File: config.mk
export PLATFORM = ihp-sg13g2
export DESIGN_NAME = keypad_digit_entry
export DESIGN_NICKNAME = d
export VERILOG_FILES = /design/src/rtl/keypad_digit_entry.sv
export SDC_FILE = /design/constraint.sdc
export NUM_CORES = 1
export LEC_CHECK = 0
export ABC_AREA = 1
export BUFFER_PORTS_ARGS = -buffer_cell sg13g2_buf_2
export CORE_ASPECT_RATIO = 0.5
export CORE_MARGIN = 20
export CORE_UTILIZATION = 30
export CTS_CLUSTER_SIZE = 6
export DETAILED_ROUTE_END_ITERATION = 16
export SYNTH_ARGS = -nofsm -noshare
export SYNTH_HDL_FRONTEND = slang
export SYNTH_SLANG_ARGS = --single-unit
File: constraint.sdc
create_clock -name clk -period 1.2 [get_ports clk]
set_input_delay 0.06 -clock clk [delete_from_list [all_inputs] [get_ports clk]]
set_output_delay 0.06 -clock clk [all_outputs]
set_load 0.02 [all_outputs]
File: src/rtl/keypad_digit_entry.sv
`default_nettype none
// ============================================================================
// Module      : keypad_digit_entry
// Description : Debounces encoded keypad presses and shifts accepted digits
//               into a 4-digit BCD MM:SS entry buffer for the timer load path.
// Revision    : 1.0 - initial release
// ============================================================================
module keypad_digit_entry #(
  parameter int DEBOUNCE_CYCLES = 4
) (
  input  logic       clk,
  input  logic       rst,
  input  logic       en,
  input  logic       clr,
  input  logic [3:0] D,
  input  logic       no_key,
  output logic [3:0] min_tens,
  output logic [3:0] min_ones,
  output logic [3:0] sec_tens,
  output logic [3:0] sec_ones,
  output logic [2:0] digit_cnt,
  output logic       full,
  output logic       key_strobe
);

  // Counter must hold values up to DEBOUNCE_CYCLES-1; sized from the parameter.
  localparam int CW = (DEBOUNCE_CYCLES < 2) ? 1 : $clog2(DEBOUNCE_CYCLES + 1);
  localparam logic [CW-1:0] c_cnt_zero = '0;
  localparam logic [CW-1:0] c_cnt_one  = CW'(1);
  localparam logic [CW-1:0] c_cnt_last = CW'(DEBOUNCE_CYCLES - 1);
  localparam logic [2:0]    c_max_dig  = 3'd4;

  typedef enum logic [1:0] {
    S_IDLE     = 2'd0,
    S_DEBOUNCE = 2'd1,
    S_HELD     = 2'd2
  } state_t;

  state_t          r_state, w_state_nxt;
  logic [CW-1:0]   r_cnt, w_cnt_nxt;
  logic [3:0]      r_cap, w_cap_nxt;
  logic            w_accept;
  logic [3:0]      w_digit;
  logic            w_shift;

  logic [15:0]     r_buf;
  logic [2:0]      r_dcnt;
  logic            r_strobe;

  // FSM state, debounce counter and captured code registers.
  always_ff @(posedge clk) begin
    if (rst) begin
      r_state <= S_IDLE;
      r_cnt   <= c_cnt_zero;
      r_cap   <= 4'd0;
    end else begin
      r_state <= w_state_nxt;
      r_cnt   <= w_cnt_nxt;
      r_cap   <= w_cap_nxt;
    end
  end

  // Next-state logic: debounce a press, accept once, then wait for a stable release.
  always_comb begin
    w_state_nxt = r_state;
    w_cnt_nxt   = r_cnt;
    w_cap_nxt   = r_cap;
    w_accept    = 1'b0;
    w_digit     = r_cap;
    if (!en) begin
      // Entry disabled: drop any press in progress so a held key restarts cleanly.
      w_state_nxt = S_IDLE;
      w_cnt_nxt   = c_cnt_zero;
    end else begin
      case (r_state)
        S_IDLE: begin
          if (!no_key) begin
            w_cap_nxt = D;
            if (DEBOUNCE_CYCLES <= 1) begin
              // Single-cycle debounce: the first sampled press is already stable.
              w_accept    = 1'b1;
              w_digit     = D;
              w_state_nxt = S_HELD;
              w_cnt_nxt   = c_cnt_zero;
            end else begin
              w_state_nxt = S_DEBOUNCE;
              w_cnt_nxt   = c_cnt_one;
            end
          end
        end
        S_DEBOUNCE: begin
          if (no_key || (D != r_cap)) begin
            w_state_nxt = S_IDLE;
            w_cnt_nxt   = c_cnt_zero;
          end else if (r_cnt >= c_cnt_last) begin
            w_accept    = 1'b1;
            w_state_nxt = S_HELD;
            w_cnt_nxt   = c_cnt_zero;
          end else begin
            w_cnt_nxt = r_cnt + c_cnt_one;
          end
        end
        S_HELD: begin
          if (!no_key) begin
            // Any bounce or code change while held restarts the release count.
            w_cnt_nxt = c_cnt_zero;
          end else if (r_cnt >= c_cnt_last) begin
            w_state_nxt = S_IDLE;
            w_cnt_nxt   = c_cnt_zero;
          end else begin
            w_cnt_nxt = r_cnt + c_cnt_one;
          end
        end
        default: begin
          w_state_nxt = S_IDLE;
          w_cnt_nxt   = c_cnt_zero;
        end
      endcase
    end
  end

  // An accepted digit enters the buffer unless it is full or a leading zero.
  assign w_shift = w_accept && (r_dcnt != c_max_dig) &&
                   !((w_digit == 4'd0) && (r_dcnt == 3'd0));

  // Entry buffer, digit count and strobe; clear overrides a same-edge accept.
  always_ff @(posedge clk) begin
    if (rst) begin
      r_buf    <= 16'd0;
      r_dcnt   <= 3'd0;
      r_strobe <= 1'b0;
    end else begin
      r_strobe <= 1'b0;
      if (clr) begin
        r_buf  <= 16'd0;
        r_dcnt <= 3'd0;
      end else if (w_shift) begin
        r_buf    <= {r_buf[11:0], w_digit};
        r_dcnt   <= r_dcnt + 3'd1;
        r_strobe <= 1'b1;
      end
    end
  end

  assign min_tens   = r_buf[15:12];
  assign min_ones   = r_buf[11:8];
  assign sec_tens   = r_buf[7:4];
  assign sec_ones   = r_buf[3:0];
  assign digit_cnt  = r_dcnt;
  assign full       = (r_dcnt == c_max_dig);
  assign key_strobe = r_strobe;

endmodule
`default_nettype wire

-- Word level (Yosys, flattened, before mapping)
Index checks and enable logic that the tools add are counted.
- input bits: 9
- word-level logic and storage cells: 48
- bits in registers: 29
- output and inout port bits: 21
- add/subtract/negate cells: 2
- eq/ne operators: 9
- reductions and logical operators: 12
- multiplexer cells: 16
- order comparisons: 1
- bitwise operators: 2
- operators by type and width (cell ; number):
    $mux W3 ; 4
    $mux W2 ; 5
    $pmux W3 S3 ; 1
    $add A3 B1 Y3 const B ; 2
    $ne A2 B2 Y1 const B ; 3
    $ne A3 B3 Y1 const B ; 2
    $pmux W2 S3 ; 1
    $mux W1 ; 5
    $logic_not A4 Y1 ; 1
    $ne A4 B4 Y1 ; 1
    $reduce_and A4 Y1 ; 1
    $reduce_or A2 Y1 ; 2
    $eq A3 B3 Y1 const B ; 1
    $ge A3 B2 Y1 const B ; 1
    $logic_and A1 B1 Y1 ; 3
    $logic_not A3 Y1 ; 1
    $reduce_and A3 Y1 ; 1
    $eq A2 B1 Y1 const B ; 1
    $eq A2 B2 Y1 const B ; 1
    $logic_not A2 Y1 ; 1
    $not A1 Y1 ; 2
    $logic_not A1 Y1 ; 1
    $logic_or A1 B1 Y1 ; 1

-- Longest topological paths before layout
Gate-level depths: netlist (run 1).
- depth after elaboration: 8
- depth in mapped cells: 11
- gate-level depth less buffers: 10

-- Least setup slack after synthesis (run 1)
OpenSTA, ideal clock, no wires.
- path type: reg-to-reg
- start point: register r_dcnt[0], in the netlist digit_cnt[0]
- end point: register r_dcnt[0], in the netlist digit_cnt[0]
- data required time: 1.072 ns
- arrival time: 0.939 ns
- library setup time: 0.128 ns
- cell stages (with the launch flop): 9
- period minus slack after synthesis: 1.066 ns
- buffers on the path: 1
- slack: 0.134 ns
- cell sequence: dfrbpq_1 -> inv_1 -> nand2_1 -> nor2b_1 -> nor3_1 -> nand2_2 -> buf_4 -> xnor2_1 -> nor2_1
- longest elaborated chain between the ends: 4
- elaborated cells between the ends (all ways): 7
- classes of those cells: add/sub: 1; eq/ne: 1; reduce/logical: 5
- ends and longest elaborated chain (item ; RTL line ; RTL):
    start, declared ; 47 ; logic [2:0] r_dcnt;
    start signal, assigned ; 139 ; r_dcnt <= r_dcnt + 3'd1;
    parallel branches: the longest is 4 deep, another holds $add A3 B1 Y3 ; n/a ;
Several ways; the timed one is not identified.
A chain may end at the register's enable or synchronous reset.

-- Worst setup path in the final report (run 1)
- start point: register r_cnt[0]
- end point: register r_buf[8]
- longest elaborated chain between the ends: 7
- ends and longest elaborated chain (item ; RTL line ; RTL):
    start, declared ; 40 ; logic [CW-1:0] r_cnt, w_cnt_nxt;
    start signal, assigned ; 54 ; r_cnt <= c_cnt_zero;
    start signal, assigned ; 58 ; r_cnt <= w_cnt_nxt;
    $ge A3 B2 Y1 ; 95 ; end else if (r_cnt >= c_cnt_last) begin
    $mux W1 ; 95 ;
    $mux W1 ; 92 ; if (no_key || (D != r_cap)) begin
    $mux W1 ; 75 ; case (r_state)
    $mux W1 ; 70 ; if (!en) begin
    $logic_and A1 B1 Y1 (2 in series) ; 123 ; assign w_shift = w_accept && (r_dcnt != c_max_dig) &&
    end signal, assigned ; 138 ; r_buf <= {r_buf[11:0], w_digit};
    end, declared ; 46 ; logic [15:0] r_buf;
Every way passes these cells.

==> results of run 1 <==
[power by group through the flow]
stage | Sequential, mW | Combinational [mW] | Clock (mW)
floorplan | 1.29 | 0.0474 | 0
global placement | 1.29 | 0.0666 | 0
detailed placement | 1.30 | 0.0682 | 0
CTS | 1.28 | 0.0685 | 0.361
global route | 1.28 | 0.0807 | 0.389
finish | 1.28 | 0.0698 | 0.344
[stage by stage]
stage	hold slack, ns	std cells	setup slack [ns]	util
after floorplan	0.1693	188	0.1336	-
after global placement	0.2720	219	0.07601	0.3849
final	0.05959	226	0.1445	0.3974
after CTS	0.05509	224	0.04799	0.3941
after global routing	0.06665	226	0.03163	0.3974
after detailed placement	0.2732	219	0.06679	0.3849
[worst max-delay path: stages (launching register included)]
cell	delay, ns
dfrbpq_1	0.22
nand2_2	0.08
inv_1	0.04
nand2_1	0.05
nor3_1	0.13
nand2_2	0.13
buf_2	0.14
nor2_1	0.09
nor3_2	0.05
[per-layer routing]
layer | global-route usage | vias up | routed length (um)
Metal3 | 0.04736 | 27 | 1581
Metal5 | 0 | - | 0
Metal4 | 0 | 0 | 92
Metal1 | - | 639 | -
Metal2 | 0.1005 | 469 | 2628
[kinds of logic (layout without fill, tap and decap cells)]
logic type / count (synthesis) / after routing / share of synthesized area
and+or+nand+nor: 89 / 89 / 0.3108
DFF: 28 / 28 / 0.5377
buffers and inverters: 22 / 60 / 0.06543
AOI/OAI and AO/OA: 17 / 17 / 0.06046
xor gates and xnor gates: 4 / 4 / 0.02276
other: 1 / 28 / 0.002845
[final cells by class]
cell class / instances / share of cell area
tie: 28 / 0.06500
inverter: 16 / 0.02960
sequential: 28 / 0.4388
timing repair buffer: 39 / 0.1207
clock buffer: 5 / 0.02322
multi-input combinational: 110 / 0.3227
[final timing paths]
path,to,from,slack (ns)
min,r_state[1],en,0.06
min reg2reg,r_buf[15],r_buf[15],0.31
max,r_buf[8],r_cnt[0],0.14
max reg2reg,r_buf[8],r_cnt[0],0.14
[placed cells by master, fill, tap and decap left out, drive strengths merged]
master,n
a21oi,11
and2,1
buf,44
dfrbpq,28
inv,16
nand2,18
nand2b,1
nand3,5
nand3b,3
nand4,1
nor2,41
nor2b,1
nor3,18
o21ai,6
tiehi,28
xnor2,2
xor2,2
[flip-flops by register name, indices dropped and copies added (netlist names)]
register and count:
r_buf 16, r_cap 4, digit_cnt 3, r_cnt 2
r_state 2, key_strobe 1
[repair_timing]
action	CTS	global route
setup buffers	0	2
resized for setup	0	3
hold buffers	0	0
endpoints found under the setup margin	0	16
==> flow_summary.yaml, run 1 <==
run_status:
  outcome: "completed"
floorplanning:
  die_area_sq_um: 17930
  n_tap_cell: 0
  core_area_sq_um: 7867
  die_x_um: 170.4
  die_y_um: 105.2
  core.rowCount: 16
  start_util: 0.3243
  io_pins: 30
power_and_ir_drop:
  power_switching_uw: 242.2
  totalPowerFinal_mw: 1.692
  intPower_mw: 1.449
  power_leakage_nw: 302.5
  powerDensity_nw_per_um2: 541.1
  pwr-share-clk: 0.203
  ir_drop_v: 0.008086
  power_frac_seq: 0.756
  comb_power_share: 0.041
  p_sw_frac: 0.1431
drt:
  postRouteAntennaNets: 0
  post-route-drc-count: 0
  viasPerCell: 5.022
  wirelength_um: 4302
  vias: 1135
  dr.pass1.iters: 4
  routedWlPerCell_um: 19.04
  drtIter0Drc: 51
flow_run:
  drv_cap: 0
worst_hold_path:
  hold_path_class: "primary input to flop"
  min_path_cells: 3
synth:
  synth_most_common_cell: "nor2_1"
  synth_ff_type: "dfrbpq_1"
  yosys-top-cells-count: "40 x nor2_1, 28 x dfrbpq_1, 17 x nand2_1"
  yosysSeqAreaShare: 0.5377
  ys_top_cells_by_area: "dfrbpq_1 54%, nor2_1 11%, nor3_2 6.4%, nand2_1 4.8%, a21oi_1 3.9%"
  yosys.area.top_type_share: 0.5377
  ys_types: 23
  syn_avg_cell_area_sq_um: 15.85
  synth_top_cell_by_area: "dfrbpq_1"
  ys_seq_elements: 28
  yosys_warnings: 1
  syn_area_sq_um: 2551
  syn_inst: 161
finish:
  syn2layout_area_growth_pct: 22.55
  regArea_sq_um: 1372
  multiInputGateArea_sq_um: 1009
  nets: 237
  num_antenna_cells: 0
  drive_above_1_share: 0.2301
  nFillCells: 525
  postLayoutCellArea_sq_um: 3126
sta:
  slew_viol_final: 0
  fmax_mhz: 947.4
  fanout_violations: 0
  slew_headroom: 0.8873
  setup_violations: 0
  min_period_over_period: 0.8796
  min_period_ns: 1.056
  tightest_slew_ns: 0.2826
  rsz0062_at_grt: "no"
  skew_ns: 0.006775
  hold_viol: 0
  tns_ns: 0
clocking:
  clk_pin_slew_ns: 0.05
  cts_root_buffer: "buf_4"
  cts_tree: "done"
  clk_latency_ns: 0.20
  clk_path_buf_depth: 2
  clock-sinks: 28
  numCtsBuffers: 5
  htree_levels: 2
global_routing:
  grt_max_degree: 9
  grtUsageTotal: 0.03515
  grt_pass1_wl_um: 7034
  grt-ovfl-total: 0
  antenna_found_initial: 0
  grt_pass1_vias: 1161
placed_design:
  placed_area_sq_um: 3028
  routabilityCongestion: 0.4604
  io_buffer_count: 29
  place_hpwl_um: 3442
critical_path:
  r2r_cells: 8
  crit_fanout: 8
  crit_path_start_kind: "flop"
  crit_type: "flop to flop"
  endpoint_kind: "flop"
  worstPathRequired_ns: 1.28
  cp.arrival_ns: 1.13
Note: power is estimated with default switching activity, not from simulation.
==> run 2: changes to the inputs <==
--- a/config.mk
+++ b/config.mk
@@ -5,7 +5,6 @@
 export SDC_FILE = /design/constraint.sdc
 export NUM_CORES = 1
 export LEC_CHECK = 0
-export ABC_AREA = 1
 export BUFFER_PORTS_ARGS = -buffer_cell sg13g2_buf_2
 export CORE_ASPECT_RATIO = 0.5
 export CORE_MARGIN = 20
==> flow_summary.yaml, run 2 <==
run_status:
  outcome: "completed"
synth:
  synth_ff_type: "dfrbpq_1"
  ys_seq_elements: 28
  yosys.area.top_type_share: 0.5272
  synth_top_cell_by_area: "dfrbpq_1"
  ys_top_cells_by_area: "dfrbpq_1 53%, mux2_1 9.8%, and2_1 9.4%, mux2_2 6.9%, xor2_1 2.2%"
  ys_types: 26
  synth_xor_area_frac: 0.02232
  synth_compound_gate_area_share: 0.03417
  synth_comb_area_leader: "simple AND/OR/NAND/NOR gates"
  syn_inst: 128
  synth-simple-area-share: 0.2078
  synth_most_common_cell: "dfrbpq_1"
  syn_area_sq_um: 2602
  yosys_warnings: 1
  yosys-top-cells-count: "28 x dfrbpq_1, 27 x and2_1, 14 x mux2_1"
  synthMuxAreaShare: 0.1667
  yosysSeqAreaShare: 0.5272
  syn_avg_cell_area_sq_um: 20.33
floorplanning:
  core_area_sq_um: 7954
  die_y_um: 105.9
  die_x_um: 171.7
  io_pins: 30
  start_util: 0.3271
  die_area_sq_um: 18170
  n_tap_cell: 0
  core.rowCount: 16
finish:
  largest_reg_flops: 16
  regArea_sq_um: 1375
  nFillCells: 523
  final_util: 0.3976
  final_common_cell: "buf_2"
  syn2layout_area_growth_pct: 21.55
  postLayoutCellArea_sq_um: 3163
  regMostFlops: "r_buf"
  layout_common_cells: "29 x buf_2, 28 x tiehi, 27 x and2_1"
  instances_no_fill: 198
  multiInputGateArea_sq_um: 1121
  drive_above_1_share: 0.2525
  num_antenna_cells: 0
  nets: 209
critical_path:
  cpPeakStageDelay_ns: 0.25
  worst-path-buf-inv: 1
  endpoint_kind: "flop"
  crit_type: "flop to flop"
  worstPathRequired_ns: 1.28
  path_cells: "nor2_1 > a221oi_1 > and3_2 > buf_4 > mux2_2"
  crit_path_start_kind: "flop"
  cpLargestDelayFamily: "simple AND/OR/NAND/NOR gates"
  cp.arrival_ns: 1.21
  crit_fanout: 8
  critPathSlowestCell: "dfrbpq_1"
sta:
  min_period_over_period: 0.9447
  min_period_ns: 1.134
  slew_viol_final: 0
  setup_violations: 0
  rsz0062_at_grt: "no"
  skew_ns: 0.007477
  tns_ns: 0
  hold_viol: 0
  fanout_violations: 0
  worst_slack_ns: 0.06636
  tightest_slew_ns: 0.2611
  slew_headroom: 0.8959
  fmax_mhz: 882.1
clocking:
  clock-sinks: 28
  cts_tree: "done"
  numCtsBuffers: 5
  clk_latency_ns: 0.20
  htree_levels: 2
  cts_root_buffer: "buf_4"
  clk_pin_slew_ns: 0.05
  clk_path_buf_depth: 2
  postCtsHoldBufs: 0
placed_design:
  routabilityCongestion: 0.4812
  place_hpwl_um: 3777
  io_buffer_count: 29
  placed_cells: 190
  place_ws_ns: 0.007104
  placed_area_sq_um: 3065
power_and_ir_drop:
  power_switching_uw: 243.9
  pwr-share-clk: 0.204
  power_leakage_nw: 308.3
  ir_drop_v: 0.002625
  comb_power_share: 0.046
  intPower_mw: 1.457
  p_sw_frac: 0.1433
  power_frac_seq: 0.750
  powerDensity_nw_per_um2: 538.0
worst_hold_path:
  hold_path_class: "primary input to flop"
drt:
  wirelength_um: 4643
  dr.pass1.iters: 4
  post-route-drc-count: 0
  drtIter0Drc: 25
  vias: 1003
  postRouteAntennaNets: 0
  viasPerCell: 5.066
  routedWlPerCell_um: 23.45
global_routing:
  grt_max_degree: 9
  grt-ovfl-total: 0
  grt_pass1_vias: 1110
  grtUsageTotal: 0.03554
  grt_pass1_wl_um: 7207
  antenna_found_initial: 0
flow_run:
  drv_cap: 0
[run 2: cell types whose count changed after synthesis, moves of 9 or more]
cell | previous run | this run
and2_1 | 1 | 27
inv_1 | 15 | 2
nor3_2 | 10 | 1
mux2_1 | 0 | 14
nand2_1 | 17 | 3
mux2_2 | 0 | 9
nor2_1 | 40 | 4
[run 2: metrics by stage]
step / hold WS [ns] / power [mW]
2_1_floorplan: 0.1409 / 1.343
3_3_place_gp: 0.2615 / 1.369
3_5_place_dp: 0.2585 / 1.371
4_1_cts: 0.04888 / 1.718
5_1_grt: 0.04533 / 1.759
6_report: 0.05566 / 1.702
[run 2: worst min-delay path: stages]
cell and delay (ns):
buf_2 0.07, nand2b_1 0.05, a221oi_1 0.04
[run 2: path summary, 6_finish.rpt]
check | startpoint | to | slack, ns | depth (start not counted)
worst min register to register | r_state[0] | r_cnt[0] | 0.31 | 1
worst min-delay path | en | r_state[1] | 0.06 | 3
worst max register to register | digit_cnt[1] | r_buf[15] | 0.07 | 5
worst max-delay path | digit_cnt[1] | r_buf[15] | 0.07 | 5
[run 2: power by group through the flow]
stage | Combinational, mW | Clock (mW) | Sequential, mW
after floorplan | 0.0525 | 0 | 1.29
after global placement | 0.0767 | 0 | 1.29
after detailed placement | 0.0776 | 0 | 1.29
after CTS | 0.0779 | 0.367 | 1.27
after global routing | 0.0880 | 0.397 | 1.27
final | 0.0789 | 0.347 | 1.28
[run 2: repair_timing]
action	in CTS	in global routing
setup buffers	0	3
pin swaps	0	2
setup endpoints to repair	5	15
resized for setup	1	2
endpoints found under the hold margin	0	0
[run 2: cell type report]
| cell class | count | share of cell area |
|---|---|---|
| clock buffer | 5 | 0.02295 |
| inverter | 2 | 0.003442 |
| multi-input combinational | 92 | 0.3546 |
| sequential | 28 | 0.4349 |
| tie | 28 | 0.06426 |
| timing repair buffer | 43 | 0.1199 |
[run 2: kinds of logic after synthesis]
| family | Yosys count |
|---|---|
| AND/OR/NAND/NOR | 57 |
| flip-flops | 28 |
| multiplexers | 23 |
| AO/OA/AOI/OAI | 8 |
| buffers and inverters | 7 |
| XOR/XNOR | 4 |
| other | 1 |
[run 2: routing by layer]
| metal | track usage | vias to the layer above | wire length, um |
|---|---|---|---|
| Metal1 | - | 577 | - |
| Metal2 | 0.09419 | 416 | 2705 |
| Metal3 | 0.05320 | 10 | 1896 |
| Metal4 | 0 | 0 | 40 |
| Metal5 | 0 | - | 0 |
